**config.mk**
```make
export PLATFORM = ihp-sg13g2
export DESIGN_NAME = fifo_wr_arbiter
export DESIGN_NICKNAME = d
export VERILOG_FILES = /design/src/rtl/fifo_arb_pkg.sv /design/src/rtl/fifo_wr_arbiter_rr_pick.sv /design/src/rtl/fifo_wr_arbiter.sv
export SDC_FILE = /design/constraint.sdc
export NUM_CORES = 1
export LEC_CHECK = 0
export ABC_AREA = 1
export BUFFER_PORTS_ARGS = -buffer_cell sg13g2_buf_2
export CAP_MARGIN = 20
export CORE_AREA = 18 18 81 84
export DETAILED_ROUTE_END_ITERATION = 10
export DIE_AREA = 0 0 99 102
export PLACE_DENSITY = 0.47
export SYNTH_ARGS = -nofsm -noshare
export SYNTH_HDL_FRONTEND = slang
export SYNTH_HIERARCHICAL = 1
export SYNTH_SLANG_ARGS = --single-unit
```
**constraint.sdc**
```tcl
create_clock -name clk -period 1 [get_ports clk]
set_input_delay 0.1 -clock clk [delete_from_list [all_inputs] [get_ports clk]]
set_output_delay 0.1 -clock clk [all_outputs]
set_load 0.02 [all_outputs]
```
**src/rtl/fifo_arb_pkg.sv**
```systemverilog
// Shared types and helpers for the FIFO write-port arbiter.
package fifo_arb_pkg;

   typedef enum logic {IDLE, OWN} arb_state_t;

   localparam int BURST_W = 4;

   // Grant index width; never narrower than one bit.
   function automatic int id_w(input int n);
      return (n <= 2) ? 1 : $clog2(n);
   endfunction

endpackage

```
**src/rtl/fifo_wr_arbiter_rr_pick.sv**
```systemverilog
// Rotating-priority scan: first valid requester after the last owner,
// with the last owner itself examined last.
module rr_pick
   import fifo_arb_pkg::*;
#(
   parameter int N  = 2,
   parameter int IW = id_w(N)
)(
   input  logic [N-1:0]  valid,
   input  logic [IW-1:0] last,
   output logic          found,
   output logic [IW-1:0] idx
);

   logic [IW-1:0] cand;

   // Walk from the farthest candidate to the nearest so the nearest valid one wins.
   always_comb begin
      found = 1'b0;
      idx   = '0;
      cand  = '0;
      for (int k = N; k >= 1; k--) begin
         cand = IW'((int'(last) + k) % N);
         if (valid[cand]) begin
            found = 1'b1;
            idx   = cand;
         end
      end
   end

endmodule

```
**src/rtl/fifo_wr_arbiter.sv**
```systemverilog
// Round-robin, burst-bounded arbiter for the sync FIFO write port.
// Define FIFO_ARB_STATS_EN to get saturating per-requester beat counters.
module fifo_wr_arbiter
   import fifo_arb_pkg::*;
#(
   parameter int DATA_WIDTH = 6,
   parameter int NUM_REQ    = 2,
   parameter int MAX_BURST  = 4
)(
   input  logic                          clk,
   input  logic                          rst_n,
   input  logic [NUM_REQ-1:0]            req_valid,
   input  logic [NUM_REQ*DATA_WIDTH-1:0] req_data,
   output logic [NUM_REQ-1:0]            req_ready,
   input  logic                          fifo_full,
   output logic                          fifo_wr_en,
   output logic [DATA_WIDTH-1:0]         fifo_dat,
   output logic [$clog2(NUM_REQ)-1:0]    grant_id,
   output logic                          busy,
   output logic [NUM_REQ*8-1:0]          stat_cnt
);

   localparam int IW = id_w(NUM_REQ);

   arb_state_t         state, state_nxt;
   logic [IW-1:0]      owner, owner_nxt;
   logic [BURST_W-1:0] burst_cnt, burst_nxt;

   logic               keep;
   logic               pick_found;
   logic [IW-1:0]      pick_idx;
   logic               sel_found;
   logic [IW-1:0]      sel;
   logic               accept;

   rr_pick #(.N(NUM_REQ), .IW(IW)) u_pick (
      .valid (req_valid),
      .last  (owner),
      .found (pick_found),
      .idx   (pick_idx)
   );

   assign keep      = (state == OWN) && req_valid[owner] && (burst_cnt < BURST_W'(MAX_BURST));
   assign sel_found = keep || pick_found;
   assign sel       = keep ? owner : pick_idx;

   // rst_n gates the datapath so nothing reaches the FIFO while reset is asserted.
   assign accept     = rst_n && sel_found && !fifo_full;
   assign fifo_wr_en = accept;
   assign grant_id   = owner;
   assign busy       = (state == OWN);

   always_comb begin
      req_ready = '0;
      fifo_dat  = '0;
      for (int i = 0; i < NUM_REQ; i++) begin
         if (accept && (sel == IW'(i))) begin
            req_ready[i] = 1'b1;
            fifo_dat     = req_data[i*DATA_WIDTH +: DATA_WIDTH];
         end
      end
   end

   // A full FIFO freezes all arbitration state; a re-selection of the same owner restarts its tenure.
   always_comb begin
      state_nxt = state;
      owner_nxt = owner;
      burst_nxt = burst_cnt;
      if (!fifo_full) begin
         if (!sel_found) begin
            state_nxt = IDLE;
            burst_nxt = '0;
         end else if (keep) begin
            burst_nxt = burst_cnt + 1'b1;
         end else begin
            state_nxt = OWN;
            owner_nxt = sel;
            burst_nxt = BURST_W'(1);
         end
      end
   end

   always_ff @(posedge clk or negedge rst_n) begin
      if (!rst_n) begin
         state     <= IDLE;
         owner     <= IW'(NUM_REQ - 1);
         burst_cnt <= '0;
      end else begin
         state     <= state_nxt;
         owner     <= owner_nxt;
         burst_cnt <= burst_nxt;
      end
   end

`ifdef FIFO_ARB_STATS_EN
   logic [7:0] stat_q [NUM_REQ];

   always_ff @(posedge clk or negedge rst_n) begin
      if (!rst_n) begin
         for (int i = 0; i < NUM_REQ; i++) stat_q[i] <= '0;
      end else begin
         for (int i = 0; i < NUM_REQ; i++) begin
            if (req_ready[i] && req_valid[i] && (stat_q[i] != 8'hFF))
               stat_q[i] <= stat_q[i] + 8'd1;
         end
      end
   end

   always_comb begin
      stat_cnt = '0;
      for (int i = 0; i < NUM_REQ; i++) stat_cnt[i*8 +: 8] = stat_q[i];
   end
`else
   assign stat_cnt = '0;
`endif

endmodule

```
Word level (Yosys, flattened, before mapping)
Cells that the tools add are included.
{ "word_totals": {"register_bits": 6, "out_inout_bits": 27, "input_bits": 17, "elab_cells": 43} }
{ "classes": {"add_sub_neg": 3, "n_lt_le_gt_ge": 4, "n_reduce_logical": 10, "n_mux": 19, "bitwise": 3, "eq_ne": 1} }
{ "op_table": {"columns": ["op", "n"], "rows": [
  ["two-way mux 1 bit", 15],
  ["two-way mux 6 bit", 2],
  ["two-way mux 4 bit", 2],
  ["logical AND 1 bit", 6],
  ["< comparator 1 x 2 -> 1 bit, second input constant", 3],
  ["adder 4 x 1 -> 4 bit, second input constant", 1],
  ["< comparator 4 x 3 -> 1 bit, second input constant", 1],
  ["NOT 1 bit", 3],
  ["AND reduction 3 bit", 1],
  ["adder 1 bit, second input constant", 2],
  ["inequality test 2 bit, second input constant", 1],
  ["AND reduction 2 bit", 1],
  ["logical NOT 1 bit", 1],
  ["logical OR 1 bit", 1]
]} }

Depth between registers and ports, before layout
Gate-level depths: netlist of the first run.
{ "depth": {"depth_word": 11, "depth_mapped": 8, "depth_no_buf": 8} }

Modules after synthesis
Netlist of the first run, hierarchy kept.
{ "by_module_without_submodules": {"columns": ["module", "seq_area_each_um2", "n_inst", "cells_each", "area_each_um2"], "rows": [
  ["fifo_wr_arbiter", 244.9, 1, 77, 849.1],
  ["rr_pick", 0.0, 1, 3, 34.5]
]} }

Least setup slack after synthesis of the first run
Ideal clock, no wire load.
{ "synth_timing": {"kind": "register -> output", "start": "register state (netlist: busy)", "end": "output port fifo_dat[1]", "t_required_ns": 0.900, "stages_incl_launch_ff": 8, "path_buffers": 1, "t_arrival_ns": 0.833, "setup_slack_ns": 0.067, "cell_sequence": "dfrbpq_1 -> nand2b_2 -> inv_2 -> nand2_2 -> a21oi_2 -> buf_8 -> nand3_1 -> nand2_1"} }
{ "synth_between": {"elab_chain_len": 8, "word_cells_on_any_way": 11, "classes_between": "mux: 3; bitwise: 1; reduce/logical: 7"} }
{ "synth_lines": {"columns": ["item", "line_no", "source"], "rows": [
  ["start: declaration", "fifo_wr_arbiter.sv:25", "arb_state_t state, state_nxt;"],
  ["start signal: assignment", "fifo_wr_arbiter.sv:89", "state <= state_nxt;"],
  ["logical AND 1 bit (*) (2 in series)", "fifo_wr_arbiter.sv:43", "assign keep = (state == OWN) && req_valid[owner] && (burst_cnt < BURST_W'(MAX_BURST));"],
  ["logical OR 1 bit (*)", "fifo_wr_arbiter.sv:44", "assign sel_found = keep || pick_found;"],
  ["logical AND 1 bit (*) (2 in series)", "fifo_wr_arbiter.sv:48", "assign accept = rst_n && sel_found && !fifo_full;"],
  ["named net fifo_wr_en", "fifo_wr_arbiter.sv:16", "output logic fifo_wr_en,"],
  ["logical AND 1 bit", "fifo_wr_arbiter.sv:57", "if (accept && (sel == IW'(i))) begin"],
  ["two-way mux 6 bit", "fifo_wr_arbiter.sv:57", null],
  ["two-way mux 6 bit (*)", "fifo_wr_arbiter.sv:57", null],
  ["end: declaration", "fifo_wr_arbiter.sv:17", "output logic [DATA_WIDTH-1:0] fifo_dat,"]
]} }
The timed path passes the listed nets; every way through them passes the cells marked *.

Final worst setup path of the first run
{ "layout_timing": {"start": "register owner (netlist: grant_id)", "end": "output port fifo_dat[4]"} }
{ "layout_between": {"elab_chain_len": 11, "word_cells_on_any_way": 23, "classes_between": "add/sub: 2; mux: 13; bitwise: 1; reduce/logical: 7"} }
{ "layout_lines": {"columns": ["item", "line_no", "source"], "rows": [
  ["start: declaration", "fifo_wr_arbiter.sv:26", "logic [IW-1:0] owner, owner_nxt;"],
  ["start signal: assignment", "fifo_wr_arbiter.sv:86", "owner <= IW'(NUM_REQ - 1);"],
  ["start signal: assignment", "fifo_wr_arbiter.sv:90", "owner <= owner_nxt;"],
  ["adder 1 bit", "fifo_wr_arbiter_rr_pick.sv:23", "cand = IW'((int'(last) + k) % N);"],
  ["two-way mux 1 bit (implied by the code) (2 in series)", "fifo_wr_arbiter_rr_pick.sv:24", "if (valid[cand]) begin"],
  ["two-way mux 1 bit (2 in series)", "fifo_wr_arbiter_rr_pick.sv:24", null],
  ["logical OR 1 bit", "fifo_wr_arbiter.sv:44", null],
  ["logical AND 1 bit (2 in series)", "fifo_wr_arbiter.sv:48", null],
  ["logical AND 1 bit", "fifo_wr_arbiter.sv:57", null],
  ["two-way mux 6 bit", "fifo_wr_arbiter.sv:57", null],
  ["two-way mux 6 bit (*)", "fifo_wr_arbiter.sv:57", null]
]} }
Every way passes the cells marked *; elsewhere a longest branch is shown, timed or not. The select of a mux whose other input is x is not followed.

==> results of run 1 <==
[registers in the layout, summed over array words and instances (netlist names)]
signal	flops
busy	1
grant_id	1
burst_cnt	3
[per-layer routing]
layer / wire length, um / vias to the layer above / track usage / share of wire
Metal1: - / 310 / - / -
Metal3: 1160 / 4 / 0.0546 / 0.49
Metal2: 1200 / 233 / 0.0766 / 0.50
Metal5: 0 / - / 0 / 0
Metal4: 19 / 0 / 0 / 0.0080
[layout make-up]
cell class,count,area [um^2]
flip-flops and latches,5,247
clock buffers,3,27.2
fillers,294,2690
multi-input cells,48,448
repair buffers,40,419
clock inverters,1,5.44
inverters,9,61.7
tie cells,16,116
[cells in the mapped netlist]
master    instances
o21ai_1           4
and2_1            2
a21o_1            1
nand2b_2          1
dfrbpq_1          5
nor2_1            4
nand2b_1          1
nand2_2           3
a21oi_1           2
inv_2             2
nand2_1          14
a21oi_2           3
inv_4             1
buf_8             1
inv_1             6
buf_1            16
nand3_1          13
tielo             1
[tightest hold or removal path, cell delays in order]
cell     delay (ns)
buf_2          0.07
nand2_1        0.03
nand2_1        0.04
[how the worst max path moves through the flow]
| stage | from | to | slack [ns] | cells after the start |
|---|---|---|---|---|
| 2_1_floorplan | busy | fifo_dat[1] | 0.07 | 7 |
| 3_3_place_gp | grant_id | fifo_dat[3] | -0.01 | 7 |
| 3_5_place_dp | grant_id | fifo_dat[5] | -0.05 | 7 |
| 5_1_grt | grant_id | fifo_dat[4] | -0.24 | 9 |
| 4_1_cts | burst_cnt[2] | fifo_dat[5] | -0.13 | 8 |
| 6_report | grant_id | fifo_dat[4] | -0.12 | 9 |
[repair_timing]
| item | in CTS | in global routing |
|---|---|---|
| resized for setup | 3 | 11 |
| gates cloned | 0 | 0 |
| setup buffers | 5 | 5 |
| setup endpoints to repair | 9 | 12 |
| hold buffers | 0 | 0 |
| pin swaps | 10 | 5 |
[metrics by stage]
step	setup WS, ns	hold slack [ns]	area, um^2	setup TNS (ns)	total power, mW
after floorplan	0.0666	0.197	992	0	0.643
after global placement	-0.0121	0.279	1140	-0.0216	0.760
after detailed placement	-0.0503	0.275	1140	-0.217	0.762
after CTS	-0.132	0.133	1230	-0.843	0.913
after global routing	-0.244	0.135	1320	-1.81	1.04
final	-0.121	0.137	1320	-0.848	0.959
[cells by family (layout without fill, tap and decap cells)]
| logic type | after synthesis | count (layout) | synth area share |
|---|---|---|---|
| DFF | 5 | 5 | 0.277 |
| other | 1 | 16 | 0.00821 |
| AOI/OAI and AO/OA | 10 | 10 | 0.125 |
| buffers and inverters | 26 | 53 | 0.224 |
| and+or+nand+nor | 38 | 38 | 0.366 |
[where the power goes]
part,switching (mW),total [mW],internal [mW]
clock,0.0554,0.117,0.0619
sequential,0.0303,0.385,0.355
combinational,0.269,0.456,0.188
==> metrics.yaml, run 1 <==
yosys:
  synth.avg_cell_area_um2: 11.0
  synthTopCellsByArea: "dfrbpq_1, nand3_1, buf_1"
  yosys_warnings: 4
  synth_seq_cells: 5
  ys_seq_area_frac: 0.277
  yosysTopAreaCellShare: 0.277
  yosysUniqueCellTypes: 18
  yosys.area.top_type: "dfrbpq_1"
  synthCells: 80
  syn-cell-area_um2: 884
worst_hold_path:
  min_to: "burst_cnt[0]"
  holdCritStartpoint: "fifo_full"
  hp-class: "in -> reg"
  hold_depth: 3
floorplan:
  io_pins: 44
  taps: 0
  start_util: 0.220
  dieArea_um2: 10100
  die_w_um: 99
  fp.dieH_um: 102
  rows: 17
  core_um2: 4010
global_route:
  antenna_found_initial: 0
  grt-ovfl-total: 0
  grt_pass1_vias: 552
  grt_start_max_net_pins: 9
  grt_pass1_wl_um: 3560
  grt.total_usage: 0.0323
route:
  dr.pass1.iters: 4
  avgViaCountPerCell: 4.48
  drt.antenna.violating_nets: 0
  route.vias.total: 547
  wl_per_cell_um: 19.5
  finalWirelength_um: 2380
  drc: 0
  drt_iter0_markers: 24
finish:
  mostFrequentLayoutCells: "buf_2, tielo, nand2_1, nand3_1, buf_1"
  layoutNonFillerInstCount: 122
  final_common_cell: "buf_2"
  finalNetCount: 140
  syn2layout_area_growth_pct: 49.9
  diodes: 0
  post-route-util: 0.330
  drive_gt1_frac: 0.402
setup_path:
  start_kind: "flip-flop"
  ff2ff_path_depth: 7
  rrSetupSlack_ns: 0.10
  path_cells: "inv_4, nand2_2, nand2_2, nand2_2, a21oi_2, buf_8, nand3_1, nand2_1, buf_2"
  crit_buf_inv: 3
  cpPeakStageDelay_ns: 0.20
  critPathMaxFanout: 8
  rr_endpoint: "grant_id"
  crit_top_cell: "nand2_2"
  reg2reg_from: "burst_cnt[2]"
  cp_data_arrival_time_ns: 1.02
  cp_slowest_cell: "dfrbpq_2"
  cpLargestDelayFamily: "simple AND/OR/NAND/NOR gates"
  critPathCaptureType: "output pin"
  criticalPathCategory: "reg -> out"
  cp.required_ns: 0.90
cts:
  cts_sinks: 5
  cts.path.max_buffers: 2
  clkTransAtPathRegs_ns: 0.04
  cts_buffers: 3
  htree_levels: 1
  clock_latency_ns: 0.15
  cts-root-buf: "buf_2"
  tritoncts: "built"
placement:
  place_congestion: 0.461
  dpl.cell_count: 110
  dp_hpwl_um: 1980
  port_buffers: 27
power:
  power.density_nw_per_um2: 724
  peakVddDrop_uv: 5700
  p_leak_nw: 171
timing:
  finalSetupViolCount: 9
  hold_viol: 0
  final.min_clock_period_ns: 1.12
  fmax_mhz: 892
  slew-limit-headroom: 0.936
  report.final.slew_viol_count: 0
  rsz0062_at_grt: "yes"
  setup_slack_ns: -0.121
  worst_slew_pin_slew_ns: 0.160
  fin_skew_ns: 0.00339
  drv_fanout: 0
  min_period_over_period: 1.12
flow_run:
  drv_cap: 0
run_status:
  status: "finished, violations left"
  violations: "setup timing"
(Power assumes the default switching activity.)
==> run 2, diff against run 1 <==
- GPL_ROUTABILITY_DRIVEN: default -> 0
- clock period: 1 -> 1.1 ns (I/O delays scaled with it)
==> run 2 against run 1 <==
Net effect: largest power group unchanged; sequential power fell by 8.8%; the flow now finishes without violations; critical path type unchanged; sequential share of layout area is 0.72 points higher; largest cell class unchanged; combinational power decreased by 11%.
==> metrics.yaml, run 2 (synthesized netlist as in run 1, its figures left out) <==
power:
  peakVddDrop_uv: 2480
  power.density_nw_per_um2: 672
  p_int_uw: 543
  p_sw_uw: 313
  combPwrFrac: 0.474
  p_leak_nw: 177
  p_sw_frac: 0.366
  clockPowerShare: 0.117
  pwr-share-seq: 0.409
route:
  dr.pass1.iters: 4
  route.vias.total: 514
  avgViaCountPerCell: 4.36
  wl_per_cell_um: 19.7
  finalWirelength_um: 2330
  drt_iter0_markers: 37
  drt.antenna.violating_nets: 0
  drc: 0
cts:
  cts.path.max_buffers: 2
  cts-root-buf: "buf_2"
  htree_levels: 1
  cts_buffers: 3
  clkTransAtPathRegs_ns: 0.03
  cts_sinks: 5
  clock_latency_ns: 0.14
  hold_buffers: 0
  tritoncts: "built"
timing:
  finalSetupViolCount: 0
  fmax_mhz: 912
  hold_viol: 0
  slew-limit-headroom: 0.939
  min_period_over_period: 0.997
  setup_tns_ns: 0
  final.min_clock_period_ns: 1.10
  fin_skew_ns: 0.00278
  rsz0062_at_grt: "yes"
  report.final.slew_viol_count: 0
  worst_slew_pin_slew_ns: 0.152
  drv_fanout: 0
finish:
  drive_gt1_frac: 0.398
  diodes: 0
  largest_reg_flops: 3
  final_common_cell: "buf_2"
  num-fill-cells: 283
  fin_area_um2: 1280
  multiInputGateArea_um2: 445
  finalNetCount: 136
  syn2layout_area_growth_pct: 44.4
  seq_area_um2: 247
  mostFrequentLayoutCells: "buf_2, tielo, nand2_1, nand3_1, inv_1"
  top_register: "burst_cnt"
global_route:
  grt_pass1_wl_um: 3280
  grt_start_max_net_pins: 9
  antenna_found_initial: 0
  grt.total_usage: 0.0301
  grt_pass1_vias: 492
  grt-ovfl-total: 0
setup_path:
  critPathMaxFanout: 7
  cpPeakStageDelay_ns: 0.17
  rrSetupSlack_ns: 0.14
  cp_data_arrival_time_ns: 0.99
  cp.required_ns: 0.99
  path_cells: "nand2b_2, inv_2, nand2_2, a21oi_2, buf_8, nand3_1, nand2_1, buf_2"
  cp_slowest_cell: "dfrbpq_1"
  criticalPathCategory: "reg -> out"
  critPathCaptureType: "output pin"
  start_kind: "flip-flop"
floorplan:
  fp.dieH_um: 102
  io_pins: 44
  core_um2: 4010
  dieArea_um2: 10100
  die_w_um: 99
  taps: 0
  rows: 17
  start_util: 0.220
worst_hold_path:
  hp-class: "in -> reg"
placement:
  port_buffers: 27
  dp_hpwl_um: 1990
  place_area_um2: 1120
run_status:
  status: "completed"
flow_run:
  drv_cap: 0
-- run 2: changes by cell type in the layout (fill, tap and decap cells not counted), sizes merged --
cell  before  now
buf       43   39
-- run 2: repair_timing --
action	in CTS	in global routing
setup endpoints to repair	8	8
pin swaps	7	8
gates resized for setup	9	2
hold endpoints to repair	0	0
setup buffers	5	1
-- run 2: worst paths after layout --
| check | startpoint | end | cells after the start |
|---|---|---|---|
| setup / recovery | burst_cnt[2] | fifo_dat[5] | 8 |
| hold / removal | fifo_full | burst_cnt[0] | 3 |
| setup reg to reg | grant_id | grant_id | 9 |
| hold reg to reg | burst_cnt[1] | burst_cnt[1] | 2 |
| max in group asynchronous | rst_n | burst_cnt[0] | 1 |
| min in group asynchronous | rst_n | burst_cnt[1] | 1 |
-- run 2: power groups by stage --
stage	Clock, mW	Sequential (mW)	Combinational, mW
after floorplan	0	0.348	0.236
after global placement	0	0.345	0.342
after detailed placement	0	0.345	0.344
after CTS	0.103	0.351	0.394
after global routing	0.114	0.354	0.450
final	0.0999	0.351	0.406
-- run 2: area by class of cell --
class | instances | share of cell area
tie cells | 16 | 0.0910
multi-input cells | 48 | 0.349
clock buffers | 3 | 0.0213
clock inverters | 1 | 0.00427
inverters | 9 | 0.0484
repair buffers | 36 | 0.293
flip-flops and latches | 5 | 0.193
-- run 2: stage by stage --
step,hold WS [ns],power (mW),cells,utilization,setup slack [ns]
3_3_place_gp,0.273,0.687,108,0.280,0.0829
2_1_floorplan,0.207,0.584,95,-,0.157
4_1_cts,0.153,0.848,117,0.309,-0.00975
5_1_grt,0.147,0.918,118,0.318,-0.113
3_5_place_dp,0.277,0.689,108,0.280,0.0926
6_report,0.154,0.857,118,0.318,0.00343
-- run 2: metal layers --
layer | global-route usage | wire (um) | vias up | share of wire
Metal4 | 0 | 34 | 0 | 0.015
Metal5 | 0 | 0 | - | 0
Metal2 | 0.0748 | 1220 | 202 | 0.52
Metal1 | - | - | 305 | -
Metal3 | 0.0483 | 1070 | 7 | 0.46
-- run 2: worst max-delay path, delay by kind of cell (launching register included) --
kind / cells / cell delay, ns
AOI/OAI and AO/OA: 1 / 0.12
buffers and inverters: 3 / 0.25
DFF: 1 / 0.17
and+or+nand+nor: 4 / 0.30
==> run 3, diff against run 2 <==
- BUFFER_PORTS_ARGS: -buffer_cell sg13g2_buf_2 -> default
- DONT_BUFFER_PORTS: default -> 1
- PLACE_DENSITY: 0.47 -> 0.33
- REMOVE_ABC_BUFFERS: default -> 1
==> run 3 against run 2 <==
Net effect: critical path depth shrank 1; final cell count shrank 22%; worst hold slack lost 0.094 ns; maximum frequency grew 2.3%; total power shrank 5.9%; first-iteration DRC count shrank 59%; die area is the same; global-route usage grew 0.063 points; sequential cell count is the same; clock skew shrank 0.0021 ns; register-to-register slack is essentially flat; count of clock-buffer cells in the layout is the same; critical endpoint is now fifo_dat[3].
==> metrics.yaml, run 3 (synthesized netlist as in run 1, its figures left out) <==
timing:
  final.min_clock_period_ns: 1.07
  worst_slew_pin_slew_ns: 0.166
  drv_fanout: 0
  rsz0062_at_grt: "yes"
  finalSetupViolCount: 0
  whs_ns: 0.0600
  slew-limit-headroom: 0.934
  fmax_mhz: 933
  report.final.slew_viol_count: 0
  setup_tns_ns: 0
  min_period_over_period: 0.974
  hold_viol: 0
  setup_slack_ns: 0.0286
  fin_skew_ns: 0.000628
finish:
  final_common_cell: "tielo"
  multiInputGateArea_um2: 468
  diodes: 0
  num-fill-cells: 314
  mostFrequentLayoutCells: "tielo, nand3_1, nand2_2, inv_1, nand2_1"
  drive_gt1_frac: 0.315
  post-route-util: 0.258
  finalNetCount: 110
  syn2layout_area_growth_pct: 17.2
  layoutNonFillerInstCount: 92
  largest_reg_flops: 3
  seq_area_um2: 249
  top_register: "burst_cnt"
route:
  dr.pass1.iters: 2
  finalWirelength_um: 2220
  route.vias.total: 444
  wl_metal3_um: 993
  avgViaCountPerCell: 4.83
  wl_per_cell_um: 24.1
  drt.antenna.violating_nets: 0
  drc: 0
  wl_metal4_um: 0
  drt_iter0_markers: 15
  metal2Wirelength_um: 1220
placement:
  place_ws_ns: 0.0609
  dp_hpwl_um: 1870
  dpl.cell_count: 82
  port_buffers: 0
floorplan:
  dieArea_um2: 10100
  rows: 17
  start_util: 0.220
  core_um2: 4010
  fp.dieH_um: 102
  die_w_um: 99
  taps: 0
  io_pins: 44
setup_path:
  critPathCaptureType: "output pin"
  start_kind: "flip-flop"
  cpLargestDelayFamily: "simple AND/OR/NAND/NOR gates"
  path_cells: "nand2b_2, inv_2, nand2_2, a21oi_2, buf_8, nand3_1, nand2_2"
  criticalPathCategory: "reg -> out"
  critPathMaxFanout: 8
  crit_top_cell: "nand2_2"
  cp_data_arrival_time_ns: 0.96
  cp.required_ns: 0.99
  cp_slowest_cell: "dfrbpq_2"
  cpPeakStageDelay_ns: 0.18
  crit_buf_inv: 2
cts:
  cts.path.max_buffers: 2
  cts_buffers: 3
  hold_buffers: 0
  cts_sinks: 5
  clock_latency_ns: 0.14
  htree_levels: 1
  cts-root-buf: "buf_2"
  tritoncts: "built"
  clkTransAtPathRegs_ns: 0.04
global_route:
  grt_pass1_wl_um: 3280
  antenna_found_initial: 0
  grt_start_max_net_pins: 9
  grt.total_usage: 0.0308
  grt_pass1_vias: 474
  grt-ovfl-total: 0
power:
  power.density_nw_per_um2: 778
  peakVddDrop_uv: 4180
  p_leak_nw: 185
worst_hold_path:
  hp-class: "in -> async"
flow_run:
  drv_cap: 0
run_status:
  status: "completed"
==> run 3: repair_timing <==
| action | in CTS | in global routing |
|---|---|---|
| pin swaps | 1 | 9 |
| gates resized for setup | 5 | 13 |
| setup endpoints to repair | 7 | 8 |
| setup buffers | 2 | 4 |
==> run 3: cell type report <==
| cell class | instances | area share |
|---|---|---|
| Inverter | 9 | 0.0595 |
| Tie cell | 16 | 0.112 |
| Clock inverter | 1 | 0.00525 |
| Timing Repair Buffer | 10 | 0.105 |
| Sequential cell | 5 | 0.240 |
| Multi-Input combinational cell | 48 | 0.452 |
| Clock buffer | 3 | 0.0263 |
==> run 3: path summary, 6_finish.rpt <==
check                        startpoint            to  slack (ns)  cells after the start
max                        burst_cnt[2]   fifo_dat[3]        0.03                      7
min                               rst_n  burst_cnt[0]        0.06                      0
max reg2reg                    grant_id      grant_id        0.14                      9
min reg2reg                burst_cnt[1]  burst_cnt[1]        0.29                      2
max in group asynchronous         rst_n          busy        1.02                      0
min in group clk              fifo_full  burst_cnt[0]        0.07                      2
==> run 3: metrics by stage <==
stage | cell area (um^2) | power, mW
detailed placement | 884 | 0.635
global placement | 884 | 0.632
finish | 1040 | 0.806
floorplan | 853 | 0.567
CTS | 953 | 0.761
global route | 1040 | 0.875
==> run 3: metal layers <==
layer	up-vias	track usage
Metal5	-	0
Metal4	0	0
Metal3	2	0.0513
Metal2	192	0.0738
Metal1	250	-
==> run 3: power by group <==
group	internal [mW]	total (mW)	switching [mW]
sequential	0.324	0.349	0.0256
combinational	0.120	0.352	0.232
clock	0.0562	0.105	0.0485
total	0.500	0.806	0.307
